File: src/rtl/nes_bus_pkg.sv
// rtl/nes_bus_pkg.sv - CPU bus register addresses and sprite DMA state encoding
package nes_bus_pkg;

  localparam logic [15:0] ADDR_OAMDMA  = 16'h4014;
  localparam logic [15:0] ADDR_OAMDATA = 16'h2004;

  typedef enum logic [2:0] {
    DMA_IDLE,
    DMA_HALT,
    DMA_ALIGN,
    DMA_RD,
    DMA_WR
  } dma_state_t;

endpackage

File: src/rtl/oam_dma_ctrl.sv
// rtl/oam_dma_ctrl.sv - sprite DMA sequencer copying one CPU page to OAMDATA
//
// Ports:
//   clk, reset_n            clock, synchronous active-low reset
//   cpu_addr/we/wdata       CPU bus, watched for the page-number write in IDLE
//   cpu_odd                 CPU cycle parity, sampled in HALT for alignment
//   bus_rdata               read data from the address decoder for dma_addr
//   cpu_rdy                 0 while the CPU is halted
//   dma_own                 1 while the DMA drives the bus
//   dma_addr/we/wdata       DMA bus cycle (page read, then OAMDATA write)
//   dma_busy                transfer in progress
//
// Configuration macro: OAM_DMA_ALIGN_EN adds the ALIGN dummy cycle on odd starts.
module oam_dma_ctrl
  import nes_bus_pkg::*;
#(
  parameter int XFER_LEN = 256,
  parameter int ADDR_W   = 16
) (
  input  logic              clk,
  input  logic              reset_n,
  input  logic [ADDR_W-1:0] cpu_addr,
  input  logic              cpu_we,
  input  logic [7:0]        cpu_wdata,
  input  logic              cpu_odd,
  input  logic [7:0]        bus_rdata,
  output logic              cpu_rdy,
  output logic              dma_own,
  output logic [ADDR_W-1:0] dma_addr,
  output logic              dma_we,
  output logic [7:0]        dma_wdata,
  output logic              dma_busy
);

  localparam int CNT_W = $clog2(XFER_LEN);
  localparam logic [CNT_W-1:0] CNT_LAST = CNT_W'(XFER_LEN - 1);

  dma_state_t        state, state_d;
  logic [CNT_W-1:0]  cnt, cnt_d;
  logic [7:0]        page, page_d;
  logic [7:0]        wdata_d;
  logic              own_d, we_d, rdy_d;
  logic [ADDR_W-1:0] addr_d;

`ifndef OAM_DMA_ALIGN_EN
  logic unused_cpu_odd;
  assign unused_cpu_odd = cpu_odd;
`endif

  // Next state, counter, page and captured byte.
  always_comb begin
    state_d = state;
    cnt_d   = cnt;
    page_d  = page;
    wdata_d = dma_wdata;
    case (state)
      DMA_IDLE: begin
        if (cpu_we && (cpu_addr == ADDR_W'(ADDR_OAMDMA))) begin
          state_d = DMA_HALT;
          page_d  = cpu_wdata;
          cnt_d   = '0;
        end
      end
      DMA_HALT: begin
`ifdef OAM_DMA_ALIGN_EN
        state_d = cpu_odd ? DMA_ALIGN : DMA_RD;
`else
        state_d = DMA_RD;
`endif
      end
      DMA_ALIGN: state_d = DMA_RD;
      DMA_RD: begin
        wdata_d = bus_rdata;
        state_d = DMA_WR;
      end
      DMA_WR: begin
        cnt_d   = cnt + CNT_W'(1);
        // The last byte ends the transfer; the wrapped counter never reaches the page.
        state_d = (cnt == CNT_LAST) ? DMA_IDLE : DMA_RD;
      end
      default: state_d = DMA_IDLE;
    endcase
  end

  // Outputs are decoded from the next state so they can be registered
  // and still line up with the state they belong to.
  always_comb begin
    own_d  = (state_d == DMA_RD) || (state_d == DMA_WR);
    we_d   = (state_d == DMA_WR);
    rdy_d  = (state_d == DMA_IDLE);
    addr_d = '0;
    if (state_d == DMA_RD) begin
      addr_d = ADDR_W'({page_d, 8'h00}) | ADDR_W'(cnt_d);
    end else if (state_d == DMA_WR) begin
      addr_d = ADDR_W'(ADDR_OAMDATA);
    end
  end

  always_ff @(posedge clk) begin
    if (!reset_n) begin
      state     <= DMA_IDLE;
      cnt       <= '0;
      page      <= '0;
      cpu_rdy   <= 1'b1;
      dma_own   <= 1'b0;
      dma_we    <= 1'b0;
      dma_addr  <= '0;
      dma_wdata <= '0;
      dma_busy  <= 1'b0;
    end else begin
      state     <= state_d;
      cnt       <= cnt_d;
      page      <= page_d;
      cpu_rdy   <= rdy_d;
      dma_own   <= own_d;
      dma_we    <= we_d;
      dma_addr  <= addr_d;
      dma_wdata <= wdata_d;
      dma_busy  <= !rdy_d;
    end
  end

endmodule

File: config.mk
export PLATFORM = asap7
export DESIGN_NAME = oam_dma_ctrl
export DESIGN_NICKNAME = d
export VERILOG_FILES = /design/src/rtl/nes_bus_pkg.sv /design/src/rtl/oam_dma_ctrl.sv
export SDC_FILE = /design/constraint.sdc
export NUM_CORES = 1
export LEC_CHECK = 0
export BUFFER_PORTS_ARGS = -buffer_cell BUFx2_ASAP7_75t_R
export CORE_ASPECT_RATIO = 0.8
export CORE_MARGIN = 3
export CORE_UTILIZATION = 35
export CORNER = TC
export CTS_BUF_LIST = BUFx8_ASAP7_75t_R
export DETAILED_ROUTE_END_ITERATION = 8
export HOLD_SLACK_MARGIN = 15.0
export MAX_ROUTING_LAYER = M5
export PLACE_DENSITY = 0.62
export SLEW_MARGIN = 20
export SYNTH_ARGS = -nofsm -noshare
export SYNTH_HDL_FRONTEND = slang
export SYNTH_SLANG_ARGS = --single-unit
File: constraint.sdc
# times in ps, capacitances in fF
create_clock -name clk -period 560 [get_ports clk]
set_clock_uncertainty 10 [all_clocks]
set_input_delay 28 -clock clk [delete_from_list [all_inputs] [get_ports clk]]
set_output_delay 28 -clock clk [all_outputs]
set_load 0.5 [all_outputs]
File: asap7_excerpts/config.mk
# Some lines of asap7/config.mk
# The design's config.mk overrides what is set with ?=.
export DONT_USE_CELLS          = *x1p*_ASAP7* *xp*_ASAP7*
export DONT_USE_CELLS          += SDF* ICG*
export IO_PLACER_H             ?= M4
export IO_PLACER_V             ?= M5
export MIN_ROUTING_LAYER       ?= M2
export MIN_CLK_ROUTING_LAYER   ?= M4
export MAX_ROUTING_LAYER       ?= M7
File: asap7_excerpts/tech.lef
# Some lines of asap7/lef/asap7_tech_1x_201209.lef
LAYER M2
  TYPE ROUTING ;
  DIRECTION HORIZONTAL ;
  WIDTH 0.018 ;
  PITCH 0.045 0.036 ;
END M2
LAYER M3
  TYPE ROUTING ;
  DIRECTION VERTICAL ;
  PITCH 0.036 ;
  WIDTH 0.018 ;
END M3
LAYER M4
  TYPE ROUTING ;
  DIRECTION HORIZONTAL ;
  PITCH 0.048 ;
  WIDTH 0.024 ;
END M4
LAYER M5
  TYPE ROUTING ;
  DIRECTION VERTICAL ;
  PITCH 0.048 ;
  WIDTH 0.024 ;
END M5
LAYER M6
  TYPE ROUTING ;
  DIRECTION HORIZONTAL ;
  PITCH 0.064 ;
  WIDTH 0.032 ;
END M6
LAYER M7
  TYPE ROUTING ;
  DIRECTION VERTICAL ;
  PITCH 0.064 ;
  WIDTH 0.032 ;
  TYPE ROUTING ;
  DIRECTION VERTICAL ;
END M7
# Some lines of asap7/lef/asap7sc7p5t_28_R_1x_220121a.lef
SITE asap7sc7p5t
  CLASS CORE ;
  SIZE 0.054 BY 0.270 ;
END asap7sc7p5t
File: asap7_excerpts/setRC.tcl
# Some lines of asap7/setRC.tcl
# Resistance in kohm and capacitance in fF, per um of wire. Final timing uses extracted values instead.
set_layer_rc -layer M2 -resistance 4.62311E-02 -capacitance 1.84542E-01
set_layer_rc -layer M3 -resistance 3.63251E-02 -capacitance 1.53955E-01
set_layer_rc -layer M4 -resistance 2.03083E-02 -capacitance 1.89434E-01
set_layer_rc -layer M5 -resistance 1.93005E-02 -capacitance 1.71593E-01
set_layer_rc -layer M6 -resistance 1.18619E-02 -capacitance 1.76146E-01
set_layer_rc -layer M7 -resistance 1.25311E-02 -capacitance 1.47030E-01
set_wire_rc -signal -resistance 3.23151E-02 -capacitance 1.73323E-01
set_wire_rc -clock -resistance 5.13971E-02 -capacitance 1.44549E-01
File: asap7_excerpts/cells.lib
/* Excerpt of the cell library that the flow read, with its values unchanged. Cells: for some kinds
   of gate, the type with the most total area after synthesis (run 1). Some cells of the worst setup
   path after layout (run 1) are included. Delay tables are given for some arcs of that path.
   Further tables are examples, with their first few index points only. All files have the units and
   conditions of the first. Other cells, attributes and tables are omitted. */
/* asap7/lib/NLDM/asap7sc7p5t_INVBUF_RVT_TT_nldm_220122.lib.gz */
library (asap7sc7p5t_INVBUF_RVT_TT_nldm_211120) {
  delay_model : table_lookup;
  capacitive_load_unit (1,ff);
  leakage_power_unit : "1pW";
  time_unit : "1ps";
  voltage_unit : "1V";
  nom_temperature : 25;
  nom_voltage : 0.7;
  operating_conditions (PVT_0P7V_25C) {
    process : 1;
    temperature : 25;
    voltage : 0.7;
  }
  cell (INVx1_ASAP7_75t_R) {
    area : 0.04374;
    leakage_power () {
      value : 51.1588;
    }
    pin (Y) {
      direction : output;
      function : "!A";
      max_capacitance : 46.08;
    }
    pin (A) {
      direction : input;
      capacitance : 0.619928;
    }
  }
}
/* asap7/lib/NLDM/asap7sc7p5t_OA_RVT_TT_nldm_211120.lib.gz */
library (asap7sc7p5t_OA_RVT_TT_nldm_211120) {
  power_lut_template (power_template_7x7_x1) {
    variable_1 : input_transition_time;
    variable_2 : total_output_net_capacitance;
  }
  cell (OA211x2_ASAP7_75t_R) {
    area : 0.11664;
    leakage_power () {
      value : 158.446;
    }
    pin (Y) {
      direction : output;
      function : "(A1 * B * C) + (A2 * B * C)";
      max_capacitance : 92.16;
      internal_power () {
        related_pin : "C";
        when : "(!A1 * A2 * B)";
        rise_power (power_template_7x7_x1) {
          index_1 ("5, 10");
          index_2 ("1.44, 2.88");
          values ( \
            "0.182451, 0.188444", \
            "0.18054, 0.186668" \
          );
        }
      }
    }
    pin (A1) {
      direction : input;
      capacitance : 0.488092;
    }
    pin (A2) {
      direction : input;
      capacitance : 0.516908;
    }
    pin (B) {
      direction : input;
      capacitance : 0.393812;
    }
    pin (C) {
      direction : input;
      capacitance : 0.404454;
    }
  }
}
/* asap7/lib/NLDM/asap7sc7p5t_SEQ_RVT_TT_nldm_220123.lib */
library (asap7sc7p5t_SEQ_RVT_TT_nldm_220123) {
  lu_table_template (delay_template_7x7) {
    variable_1 : input_net_transition;
    variable_2 : total_output_net_capacitance;
  }
  power_lut_template (passive_power_template_7x1) {
    variable_1 : input_transition_time;
  }
  cell (DFFHQNx1_ASAP7_75t_R) {
    area : 0.2916;
    leakage_power () {
      value : 229.737;
    }
    pin (QN) {
      direction : output;
      function : "IQN";
      max_capacitance : 46.08;
      timing () {
        related_pin : "CLK";
        timing_sense : non_unate;
        timing_type : rising_edge;
        cell_rise (delay_template_7x7) {
          index_1 ("5, 10, 20, 40, 80, 160, 320");
          index_2 ("0.72, 1.44, 2.88, 5.76, 11.52, 23.04, 46.08");
          values ( \
            "46.8856, 51.7585, 59.6949, 73.0025, 96.6372, 142.289, 233.065", \
            "48.6113, 53.4897, 61.4278, 74.7336, 98.3684, 144.016, 234.801", \
            "51.8696, 56.7494, 64.6866, 77.9935, 101.628, 147.28, 238.056", \
            "57.2704, 62.1524, 70.0953, 83.3979, 107.046, 152.682, 243.462", \
            "64.7174, 69.5804, 77.5282, 90.8352, 114.478, 160.117, 250.894", \
            "74.8327, 79.7006, 87.6505, 100.964, 124.6, 170.263, 261.046", \
            "88.0252, 92.9301, 100.866, 114.184, 137.832, 183.475, 274.383" \
          );
        }
      }
    }
    pin (CLK) {
      direction : input;
      capacitance : 0.474736;
      internal_power () {
        when : "(!D * !QN)";
        fall_power (passive_power_template_7x1) {
          index_1 ("5, 10");
          values ( \
            "0.573837, 0.570405" \
          );
        }
      }
    }
    pin (D) {
      direction : input;
      capacitance : 0.558822;
    }
    ff (IQN,IQNN) {
      clocked_on : "CLK";
      next_state : "!D";
    }
  }
}
/* asap7/lib/NLDM/asap7sc7p5t_SIMPLE_RVT_TT_nldm_211120.lib.gz */
library (asap7sc7p5t_SIMPLE_RVT_TT_nldm_211120) {
  lu_table_template (delay_template_7x7_x1) {
    variable_1 : input_net_transition;
    variable_2 : total_output_net_capacitance;
  }
  cell (NAND2x1_ASAP7_75t_R) {
    area : 0.08748;
    leakage_power () {
      value : 91.2355;
    }
    pin (Y) {
      direction : output;
      function : "(!A) + (!B)";
      max_capacitance : 46.08;
      timing () {
        related_pin : "B";
        timing_sense : negative_unate;
        timing_type : combinational;
        cell_fall (delay_template_7x7_x1) {
          index_1 ("5, 10, 20, 40, 80, 160, 320");
          index_2 ("0.72, 1.44, 2.88, 5.76, 11.52, 23.04, 46.08");
          values ( \
            "6.5223, 8.65977, 12.8212, 21.0656, 37.5115, 70.413, 136.198", \
            "8.14373, 10.2745, 14.4145, 22.6994, 39.1016, 72.107, 137.834", \
            "10.2158, 13.1088, 17.7457, 25.9856, 42.3784, 75.3163, 141.036", \
            "12.9037, 16.8992, 23.1671, 32.7547, 49.335, 82.1571, 147.899", \
            "15.9811, 21.3879, 30.0204, 43.0511, 62.8081, 95.4389, 161.352", \
            "19.2702, 26.6206, 38.4652, 56.308, 82.4591, 122.475, 188.335", \
            "21.6028, 31.7518, 47.6553, 72.2157, 108.6, 161.703, 241.635" \
          );
        }
      }
    }
    pin (A) {
      direction : input;
      capacitance : 0.990183;
    }
    pin (B) {
      direction : input;
      capacitance : 0.990331;
    }
  }
  cell (OR4x1_ASAP7_75t_R) {
    area : 0.10206;
    pin (Y) {
      direction : output;
      function : "(A) + (B) + (C) + (D)";
      max_capacitance : 46.08;
      timing () {
        related_pin : "D";
        timing_sense : positive_unate;
        timing_type : combinational;
        cell_fall (delay_template_7x7_x1) {
          index_1 ("5, 10, 20, 40, 80, 160, 320");
          index_2 ("0.72, 1.44, 2.88, 5.76, 11.52, 23.04, 46.08");
          values ( \
            "36.674, 40.7448, 47.3437, 58.3922, 78.1093, 115.792, 190.54", \
            "37.6846, 41.7428, 48.3407, 59.393, 79.099, 116.809, 191.546", \
            "39.549, 43.6281, 50.2253, 61.2706, 80.98, 118.685, 193.412", \
            "42.9612, 47.0284, 53.5922, 64.6341, 84.3385, 122.039, 196.768", \
            "47.8582, 52.0525, 58.8766, 70.0989, 89.9795, 127.712, 202.461", \
            "54.7942, 59.236, 66.3184, 77.8726, 98.0583, 136.125, 210.858", \
            "65.7483, 70.5089, 78.165, 90.1969, 110.737, 148.931, 224.166" \
          );
        }
      }
    }
    pin (A) {
      direction : input;
      capacitance : 0.596175;
    }
    pin (B) {
      direction : input;
      capacitance : 0.551855;
    }
    pin (C) {
      direction : input;
      capacitance : 0.547777;
    }
    pin (D) {
      direction : input;
      capacitance : 0.567232;
    }
  }
}
# Yosys cells after proc, flatten, opt, wreduce, memory -nomap -nowiden
# Index checks and enable logic that the tools add are counted.
# Widths: inputs -> output; s select.
# totals
regBits,47
out_inout_bits,28
input_bits,36
wordCells,34
# op_classes
mux,9
addsub,1
n_eq_ne,8
n_bitwise,1
reduce_logical,6
# ops
operator,n
$mux 8,3
$eq 16x15->1 const B,1
$mux 16,1
$or 16x8->16,1
$pmux 8 s2,1
$mux 14,1
$pmux 3 s4,1
$eq 3x2->1 const B,3
$add 8x1->8 const B,1
$eq 8x8->1 const B,1
$eq 3x3->1 const B,2
$logic_not 3->1,2
$eq 3x1->1 const B,1
$mux 3,1
$mux 2,1
$reduce_or 2->1,1
$logic_and 1x1->1,1
$logic_not 1->1,1
$logic_or 1x1->1,1

# Depth between registers and ports, before layout
# Gate-level depths: netlist (run 1).
# depth
depth_word,7
depth_mapped,7
mapped_depth_nobuf,5

# Least setup slack after synthesis (run 1)
# Ideal clock, no wire load.
# synth_timing
kind,flip-flop to flip-flop
startpoint,register cnt[3]
endpoint,register dma_addr[10]
slack_ps,268.4
synth_period_minus_slack_ps,291.6
arrival_ps,274.8
path_stages_with_launch,7
setup_time_ps,6.8
t_required_ps,543.2
n_path_buf,1
path_cell_list,DFFHQNx1 > OR5x1 > OR4x1 > AO22x2 > AND2x4 > BUFx12f > OA211x2
# synth_via
elab_chain_len,5
# synth_lines
item,line,text
start: declaration,oam_dma_ctrl.sv:39,"logic [CNT_W-1:0] cnt, cnt_d;"
start signal: assignment,oam_dma_ctrl.sv:112,cnt <= cnt_d;
$eq 8x8->1,oam_dma_ctrl.sv:79,state_d = (cnt == CNT_LAST) ? DMA_IDLE : DMA_RD;
$mux 2,oam_dma_ctrl.sv:79,
$pmux 3 s4,oam_dma_ctrl.sv:56,case (state)
$eq 3x2->1,oam_dma_ctrl.sv:92,if (state_d == DMA_RD) begin
$mux 16,oam_dma_ctrl.sv:92,
end signal: assignment,oam_dma_ctrl.sv:117,dma_addr <= addr_d;
end: declaration,oam_dma_ctrl.sv:29,"output logic [ADDR_W-1:0] dma_addr,"
# No other way between the ends.
# A chain may end at the register's enable or synchronous reset.

# Worst setup path in the final report (run 1)
# layout_timing
startpoint,register state[1]
endpoint,register cnt[5]
# layout_via
elab_chain_len,2
word_cells_on_any_way,3
cone_classes,eq/ne: 1; mux: 1; reduce/logical: 1
# layout_lines
item,line,text
start: declaration,oam_dma_ctrl.sv:38,"dma_state_t state, state_d;"
start signal: assignment,oam_dma_ctrl.sv:111,state <= state_d;
$eq 3x3->1 / $logic_not 3->1 (equally long branches),oam_dma_ctrl.sv:56,
$pmux 8 s2 (*),oam_dma_ctrl.sv:56,
# Mark *: on every way between the ends. The rest lies on a longest branch, timed or not.

# Cells and area after synthesis (run 1), for the excerpt's cell types
# synth_cells_by_type
cell,n,area_um2
DFFHQNx1,46,13.414
OA211x2,25,2.916
INVx1,36,1.575
NAND2x1,12,1.050
OR4x1,10,1.021
types not in the excerpt (20),73,7.319
total,202,27.294

# Slew, load and delay along the final worst setup path (run 1)
# With extracted wires. A load is pins plus wire; the timer also models wire resistance, so a delay can differ from the table's value at that load.
# layout_launch
kind,flip-flop to flip-flop
launch_clock_arrival_ps,48.5
# layout_path_arcs
cell,pins,edge_in_out,input_wire_delay_ps,in_slew_ps,load_cap_fF,arc_delay_ps,t_out_ps
DFFHQNx1,CLK->QN,rise->rise,0.0,17.8,3.84,68.3,116.8
NAND2x1,B->Y,rise->fall,0.1,46.1,4.33,29.2,146.1
OR3x1,C->Y,fall->fall,0.1,38.4,1.22,37.0,183.3
OR4x1,D->Y,fall->fall,0.0,15.6,21.36,108.4,291.7
OA211x2,B->Y,fall->fall,5.6,164.1,1.24,83.0,380.3
OA21x2,A1->Y,fall->fall,0.1,19.4,0.81,26.0,406.4
# layout_path_end
arrival_ps,406.5
t_required_ps,595.3
slack_ps,188.8

==> impl_metrics.py, run 1 <==
metrics = {
    "synthesis": {
        "synth_seq_area_share_pct": 49.1,
        "postSynthCellCount": 202,
        "ys_ff_latch": 46,
        "async_flop_share_pct": 0,
        "ys.flop_type": "DFFHQNx1",
        "ys_warn_count": 1,
        "synthesis.nets": 238,
        "synth_area_per_cell_um2": 0.135,
        "synth.cell_area_um2": 27.3,
        "ys_types": 25,
    },
    "routing": {
        "dr.pass1.iters": 4,
        "wl_per_cell_um": 1.90,
        "num_vias": 1927,
        "drcViolationCount": 0,
        "wl_um": 619,
        "vias_per_cell": 5.91,
        "drtIter0Drc": 86,
        "ant_nets": 0,
    },
    "setup_path": {
        "cp.arrival_ps": 406,
        "cp-end-kind": "flop",
        "r2r_start": "state[1]",
        "cp.required_ps": 595,
        "cp_max_fo": 27,
        "worst-setup-path-type": "reg2reg",
        "critPathLaunch": "state[1]",
        "cp-start-kind": "flop",
    },
    "timing": {
        "finalSetupViolations": 0,
        "rsz0062_at_grt": "no",
        "finalCriticalPeriod_ps": 371,
        "drv_slew": 0,
        "worst_pin_slew_ps": 204,
        "max_freq_mhz": 2690,
        "setup_slack_ps": 189,
        "finalCritPeriodShare_pct": 66.3,
        "max_slew_margin_pct": 36.2,
        "setup_tns_ps": 0,
        "final_hold_viol_count": 0,
    },
    "die": {
        "start_util_pct": 36.7,
        "fp.dieH_um": 13.9,
        "ioPinCount": 64,
        "row_count": 28,
        "core-area_um2": 74.3,
        "chipWidth_um": 15.9,
        "die-area_um2": 221,
    },
    "job": {
        "cap_violations": 0,
    },
    "placed_design": {
        "globalplace.congestion": 0.564,
        "pre_cts_ws_ps": 192,
        "port_buffers": 62,
        "dp_cells": 310,
        "hpwlAfterDp_um": 490,
    },
    "global_route": {
        "grt_pass1_vias": 1736,
        "track_usage_pct": 4.47,
        "grt_pass1_wl_um": 954,
        "overflow": 0,
        "grt_start_max_net_pins": 31,
    },
    "layout": {
        "fin_cells": 326,
        "layout-drive-gt1-share_pct": 49.3,
        "nets": 305,
        "final_cell_mix": "70 x BUFx2, 46 x DFFHQNx1, 36 x INVx1",
        "final_common_cell": "BUFx2",
        "antenna_cells": 0,
        "area_growth_pct": 25.1,
        "final_util_pct": 46.0,
    },
    "cts": {
        "cts_buffers": 5,
        "clock_path_buffers": 2,
        "clk_latency_ps": 49,
        "cts_htree_levels": 2,
        "clk_pin_slew_ps": 18,
        "clock_sinks": 46,
        "cts_setup_buffers": 0,
        "cts_tree": "done",
        "root_buffer": "BUFx8",
    },
    "power_and_ir_drop": {
        "p_leak_nw": 33.3,
        "power.density_mw_per_mm2": 5410,
        "vdd_drop_max_uv": 1950,
        "power_mw": 0.185,
    },
    "status": {
        "status": "complete, no violations",
    },
    "min_path": {
        "hold_path.startpoint": "cpu_wdata[3]",
        "hold_path.class": "in2reg",
    },
}
## metal layers
| layer | wire [um] | vias up | global-route usage (%) |
|---|---|---|---|
| M3 | 198 | 130 | 4.63 |
| M2 | 253 | 959 | 7.59 |
| M4 | 142 | 27 | 4.16 |
| M1 | - | 811 | - |
| M7 | 0 | - | - |
| M6 | 0 | 0 | - |
| M5 | 24 | 0 | 0.953 |
## power breakdown
part,leakage (nW),internal (mW),total (mW),switching [mW]
Combinational,21.8,0.00841,0.0160,0.00760
Clock,1.48,0.0330,0.0676,0.0345
Sequential,10.1,0.100,0.101,0.00107
## what timing repair did
action,in CTS,in global routing
setup endpoints to repair,0,0
endpoints found under the hold margin,16,0
resized for setup,0,0
hold buffers,8,0
## synth_stat cells (2+ instances only)
cell	number	share of area, %
AND2x2	8	2.6
AND3x1	9	2.9
AO21x1	8	2.6
BUFx2	7	1.9
DFFHQNx1	46	49
INVx1	36	5.8
NAND2x1	12	3.8
NOR2x1	2	0.64
OA211x2	25	11
OA21x2	6	2.2
OAI21x1	3	1.3
OR2x2	11	3.5
OR3x1	6	1.9
OR4x1	10	3.7
OR5x1	3	1.3
## worst paths after layout
path,end,slack (ps),depth (start not counted)
worst min-delay path,page[3],19,3
worst min register to register,page[5],59,2
worst max-delay path,cnt[5],189,5
worst max register to register,cnt[5],189,5
## sequential cells by signal, indices dropped and copies added, names as in the netlist
name,flops
dma_addr,16
cnt,8
dma_wdata,8
page,8
state,2
cpu_rdy,1
dma_busy,1
dma_own,1
dma_we,1
## metrics by stage
step / instance area, um2 / hold slack, ps
floorplan: 27.3 / 37.4
global placement: 32.4 / 55.3
detailed placement: 32.4 / 55.2
CTS: 34.1 / 17.8
global route: 34.1 / 17.0
finish: 34.1 / 18.7
## kinds of logic after synthesis
family,count (synthesis),synth area share [%]
simple gates,63,21.5
flops,46,49.1
buf+inv,46,9.46
compound gates,45,18.7
xor+xnor,2,1.18
## cell type report
cell class                 count  area, um2
inverter                      36       1.57
clock buffer                   5      0.875
timing repair buffer          70       5.10
sequential                    46       13.4
fill                         375       40.2
tap                           56       1.63
clock inverter                 3      0.248
multi-input combinational    110       11.3
## critical path, stage by stage, from the launching register on
cell and delay, ps:
DFFHQNx1 68, NAND2x1 29, OR3x1 37, OR4x1 108, OA211x2 83, OA21x2 26
Note: power is estimated with default switching activity, not from simulation.
==> run 2: changes to the inputs <==
==> constraint.sdc (replaced) <==
# times in ps, capacitances in fF
create_clock -name clk -period 371 [get_ports clk]
set_clock_uncertainty 10 [all_clocks]
set_input_delay 18.55 -clock clk [delete_from_list [all_inputs] [get_ports clk]]
set_output_delay 18.55 -clock clk [all_outputs]
set_load 0.5 [all_outputs]
==> impl_metrics.py, run 2 (synthesized netlist as in run 1, its figures left out) <==
metrics = {
    "setup_path": {
        "worst-setup-path-type": "reg2reg",
        "cp.arrival_ps": 339,
        "cp.required_ps": 398,
        "rrSetupSlack_ps": 58,
        "cp-end-kind": "flop",
        "cp_max_fo": 24,
        "cp-start-kind": "flop",
    },
    "layout": {
        "final_cell_mix": "86 x BUFx2, 46 x DFFHQNx1, 36 x INVx1",
        "final_util_pct": 48.0,
        "final_common_cell": "BUFx2",
        "nets": 322,
        "fin_cells": 343,
        "largest_reg_flops": 16,
        "largest-register": "dma_addr",
        "area_growth_pct": 30.6,
        "layout-drive-gt1-share_pct": 52.3,
        "antenna_cells": 0,
    },
    "global_route": {
        "grt_pass1_vias": 1855,
        "grt_start_max_net_pins": 31,
        "overflow": 0,
        "grt_pass1_wl_um": 984,
        "track_usage_pct": 4.62,
    },
    "die": {
        "chipWidth_um": 15.9,
        "row_count": 28,
        "die-area_um2": 221,
        "fp.dieH_um": 13.9,
        "core-area_um2": 74.3,
        "start_util_pct": 36.7,
        "ioPinCount": 64,
    },
    "cts": {
        "root_buffer": "BUFx8",
        "clock_sinks": 46,
        "cts_tree": "done",
        "clock_path_buffers": 2,
        "clk_pin_slew_ps": 19,
        "cts_htree_levels": 2,
        "clk_latency_ps": 49,
        "cts_buffers": 5,
    },
    "timing": {
        "finalSetupViolations": 0,
        "drv_slew": 0,
        "setup_tns_ps": 0,
        "final_hold_viol_count": 0,
        "finalCriticalPeriod_ps": 313,
        "max_slew_margin_pct": 68.6,
        "setup_slack_ps": 58.5,
        "worst_pin_slew_ps": 100,
        "rsz0062_at_grt": "no",
        "max_freq_mhz": 3200,
        "finalCritPeriodShare_pct": 84.2,
    },
    "power_and_ir_drop": {
        "p_leak_nw": 34.6,
        "vdd_drop_max_uv": 2390,
        "power.density_mw_per_mm2": 7990,
    },
    "min_path": {
        "hold_path.class": "in2reg",
    },
    "placed_design": {
        "globalplace.congestion": 0.566,
        "hpwlAfterDp_um": 496,
        "dp_cells": 311,
        "pre_cts_ws_ps": 58.4,
        "port_buffers": 62,
    },
    "status": {
        "status": "complete, no violations",
    },
    "routing": {
        "wl_um": 640,
        "drtIter0Drc": 19,
        "drcViolationCount": 0,
        "wl_per_cell_um": 1.87,
        "num_vias": 1962,
        "vias_per_cell": 5.72,
        "dr.pass1.iters": 4,
        "ant_nets": 0,
    },
    "job": {
        "cap_violations": 0,
    },
}
[run 2: cell count changes in the layout (fill, tap and decap cells not counted), sizes merged]
| cell | change |
|---|---|
| BUF | +17 |
| INV | -1 |
| CKINVDC | +1 |
[run 2: timing repair]
action	CTS	global route
setup buffers	0	0
resized for setup	0	0
setup endpoints to repair	0	0
hold endpoints to repair	25	0
hold buffers	24	0
[run 2: where the power goes]
group          internal, mW  switching (mW)
logic                0.0148          0.0123
registers             0.151         0.00161
clock network        0.0507          0.0545
total                 0.216          0.0684
[run 2: path summary, 6_finish.rpt]
path	cells past startpoint	end	start
min	4	page[5]	cpu_wdata[5]
max	6	dma_addr[9]	state[1]
max reg2reg	6	dma_addr[9]	state[1]
min reg2reg	2	page[5]	page[5]
[run 2: worst max-delay path: stages (launching register included)]
cell	delay, ps
DFFHQNx1	69
NAND2x1	30
OR3x1	37
OR4x1	52
BUFx3	45
NAND2x1	23
OA211x2	30
[run 2: final cells by class]
class                   count  area (um2)
flip-flops and latches     46        13.4
fillers                   383        38.7
clock buffers               5       0.875
multi-input cells         110        11.3
repair buffers             87        6.36
inverters                  36        1.57
well taps                  56        1.63
clock inverters             3       0.496
[run 2: per-stage QoR]
stage | area, um2 | hold slack, ps | power, mW
finish | 35.6 | 18.2 | 0.285
floorplan | 27.3 | 28.0 | 0.173
global placement | 32.5 | 45.7 | 0.181
detailed placement | 32.5 | 45.8 | 0.181
CTS | 35.6 | 17.1 | 0.287
global route | 35.6 | 17.8 | 0.292
[run 2: layer usage]
layer | up-vias | routed length (um) | track usage, %
M2 | 969 | 259 | 7.41
M5 | 0 | 24 | 0.971
M1 | 845 | - | -
M3 | 125 | 214 | 5.14
M4 | 23 | 141 | 4.38
M6 | 0 | 0 | -
M7 | - | 0 | -
==> run 3: changes to the inputs <==
==> constraint.sdc (replaced) <==
# times in ps, capacitances in fF
create_clock -name clk -period 290 [get_ports clk]
set_clock_uncertainty 10 [all_clocks]
set_input_delay 14.5 -clock clk [delete_from_list [all_inputs] [get_ports clk]]
set_output_delay 14.5 -clock clk [all_outputs]
set_load 0.5 [all_outputs]
==> impl_metrics.py, run 3 (synthesized netlist as in run 1, its figures left out) <==
metrics = {
    "timing": {
        "hold_slack_ps": 22.6,
        "drv_slew": 0,
        "setup_slack_ps": 8.21,
        "max_slew_margin_pct": 68.3,
        "max_freq_mhz": 3550,
        "finalCriticalPeriod_ps": 282,
        "rsz0062_at_grt": "no",
        "final_hold_viol_count": 0,
        "worst_pin_slew_ps": 101,
        "setup_tns_ps": 0,
        "finalCritPeriodShare_pct": 97.2,
        "finalSetupViolations": 0,
    },
    "layout": {
        "fin_cells": 351,
        "final_area_um2": 36.2,
        "largest-register": "dma_addr",
        "final_util_pct": 48.7,
        "final_common_cell": "BUFx2",
        "antenna_cells": 0,
        "layout-drive-gt1-share_pct": 53.9,
        "final_cell_mix": "88 x BUFx2, 46 x DFFHQNx1, 37 x INVx1",
        "area_growth_pct": 32.7,
        "largest_reg_flops": 16,
        "nets": 331,
    },
    "cts": {
        "clk_pin_slew_ps": 16,
        "cts_htree_levels": 2,
        "clock_sinks": 46,
        "clock_path_buffers": 2,
        "cts_buffers": 5,
        "root_buffer": "BUFx8",
        "cts_tree": "done",
        "clk_latency_ps": 48,
    },
    "routing": {
        "dr_wl_m4_um": 137,
        "route.m3.wl_um": 232,
        "dr.pass1.iters": 3,
        "vias_per_cell": 5.66,
        "wl_per_cell_um": 1.86,
        "wl_um": 652,
        "wl_m2_um": 249,
        "num_vias": 1987,
        "drtIter0Drc": 33,
        "ant_nets": 0,
        "drcViolationCount": 0,
    },
    "die": {
        "row_count": 28,
        "chipWidth_um": 15.9,
        "core-area_um2": 74.3,
        "start_util_pct": 36.7,
        "fp.dieH_um": 13.9,
        "die-area_um2": 221,
        "ioPinCount": 64,
    },
    "placed_design": {
        "dpl_cell_area_um2": 33.1,
        "port_buffers": 62,
        "hpwlAfterDp_um": 495,
        "pre_cts_ws_ps": 12.3,
        "globalplace.congestion": 0.578,
        "dp_cells": 317,
    },
    "power_and_ir_drop": {
        "p_leak_nw": 36.5,
        "vdd_drop_max_uv": 3500,
        "power_mw": 0.354,
        "power.density_mw_per_mm2": 9790,
    },
    "setup_path": {
        "cp.arrival_ps": 317,
        "worst-setup-path-type": "reg2reg",
        "cp_max_fo": 27,
        "cp-end-kind": "flop",
        "cp.required_ps": 325,
        "cp-start-kind": "flop",
        "critPathLaunch": "state[1]",
        "r2r_start": "state[1]",
    },
    "global_route": {
        "overflow": 0,
        "grt_pass1_wl_um": 1010,
        "track_usage_pct": 4.70,
        "grt_pass1_vias": 1952,
        "grt_start_max_net_pins": 31,
    },
    "min_path": {
        "hold_path.startpoint": "reset_n",
        "hold_path.class": "in2reg",
    },
    "status": {
        "status": "complete, no violations",
    },
    "job": {
        "cap_violations": 0,
    },
}
[run 3: changes by cell type in the layout (fill, tap and decap cells not counted), sizes merged]
| cell | change |
|---|---|
| BUF | +9 |
| CKINVDC | -1 |
[run 3: area by class of cell]
type	instances	area, um2
timing repair buffer	96	7.17
fill	411	38.1
clock inverter	2	0.131
tap	56	1.63
clock buffer	5	0.875
inverter	36	1.57
sequential	46	13.4
multi-input combinational	110	11.4
[run 3: report_power, final]
part,switching [mW],internal [mW]
sequential,0.00157,0.193
combinational,0.0172,0.0206
clock,0.0603,0.0613
[run 3: what timing repair did]
item / in CTS / in global routing
gates resized for setup: 0 / 2
setup endpoints to repair: 0 / 8
hold buffers: 26 / 0
hold endpoints to repair: 27 / 0
setup buffers: 0 / 1
[run 3: worst paths after layout]
path / cells past startpoint / slack [ps] / endpoint
worst max-delay path: 7 / 8 / page[5]
worst min register to register: 2 / 62 / dma_addr[13]
worst min-delay path: 3 / 23 / cpu_rdy
worst max register to register: 7 / 8 / page[5]
[run 3: routing by layer]
| layer | part of all wire [%] | up-vias | global-route usage [%] |
|---|---|---|---|
| M1 | - | 862 | - |
| M2 | 38 | 991 | 6.97 |
| M3 | 36 | 108 | 5.46 |
| M4 | 21 | 26 | 4.38 |
| M5 | 4.9 | 0 | 1.40 |
| M6 | 0 | 0 | - |
| M7 | 0 | - | - |
[run 3: critical path, cell delays in order, from the launching register on]
cell and delay, ps:
DFFHQNx1 63, NAND2x2 20, OR3x1 35, OR4x1 42, BUFx6f 28, OR2x2 36
AND3x1 17, BUFx2 18
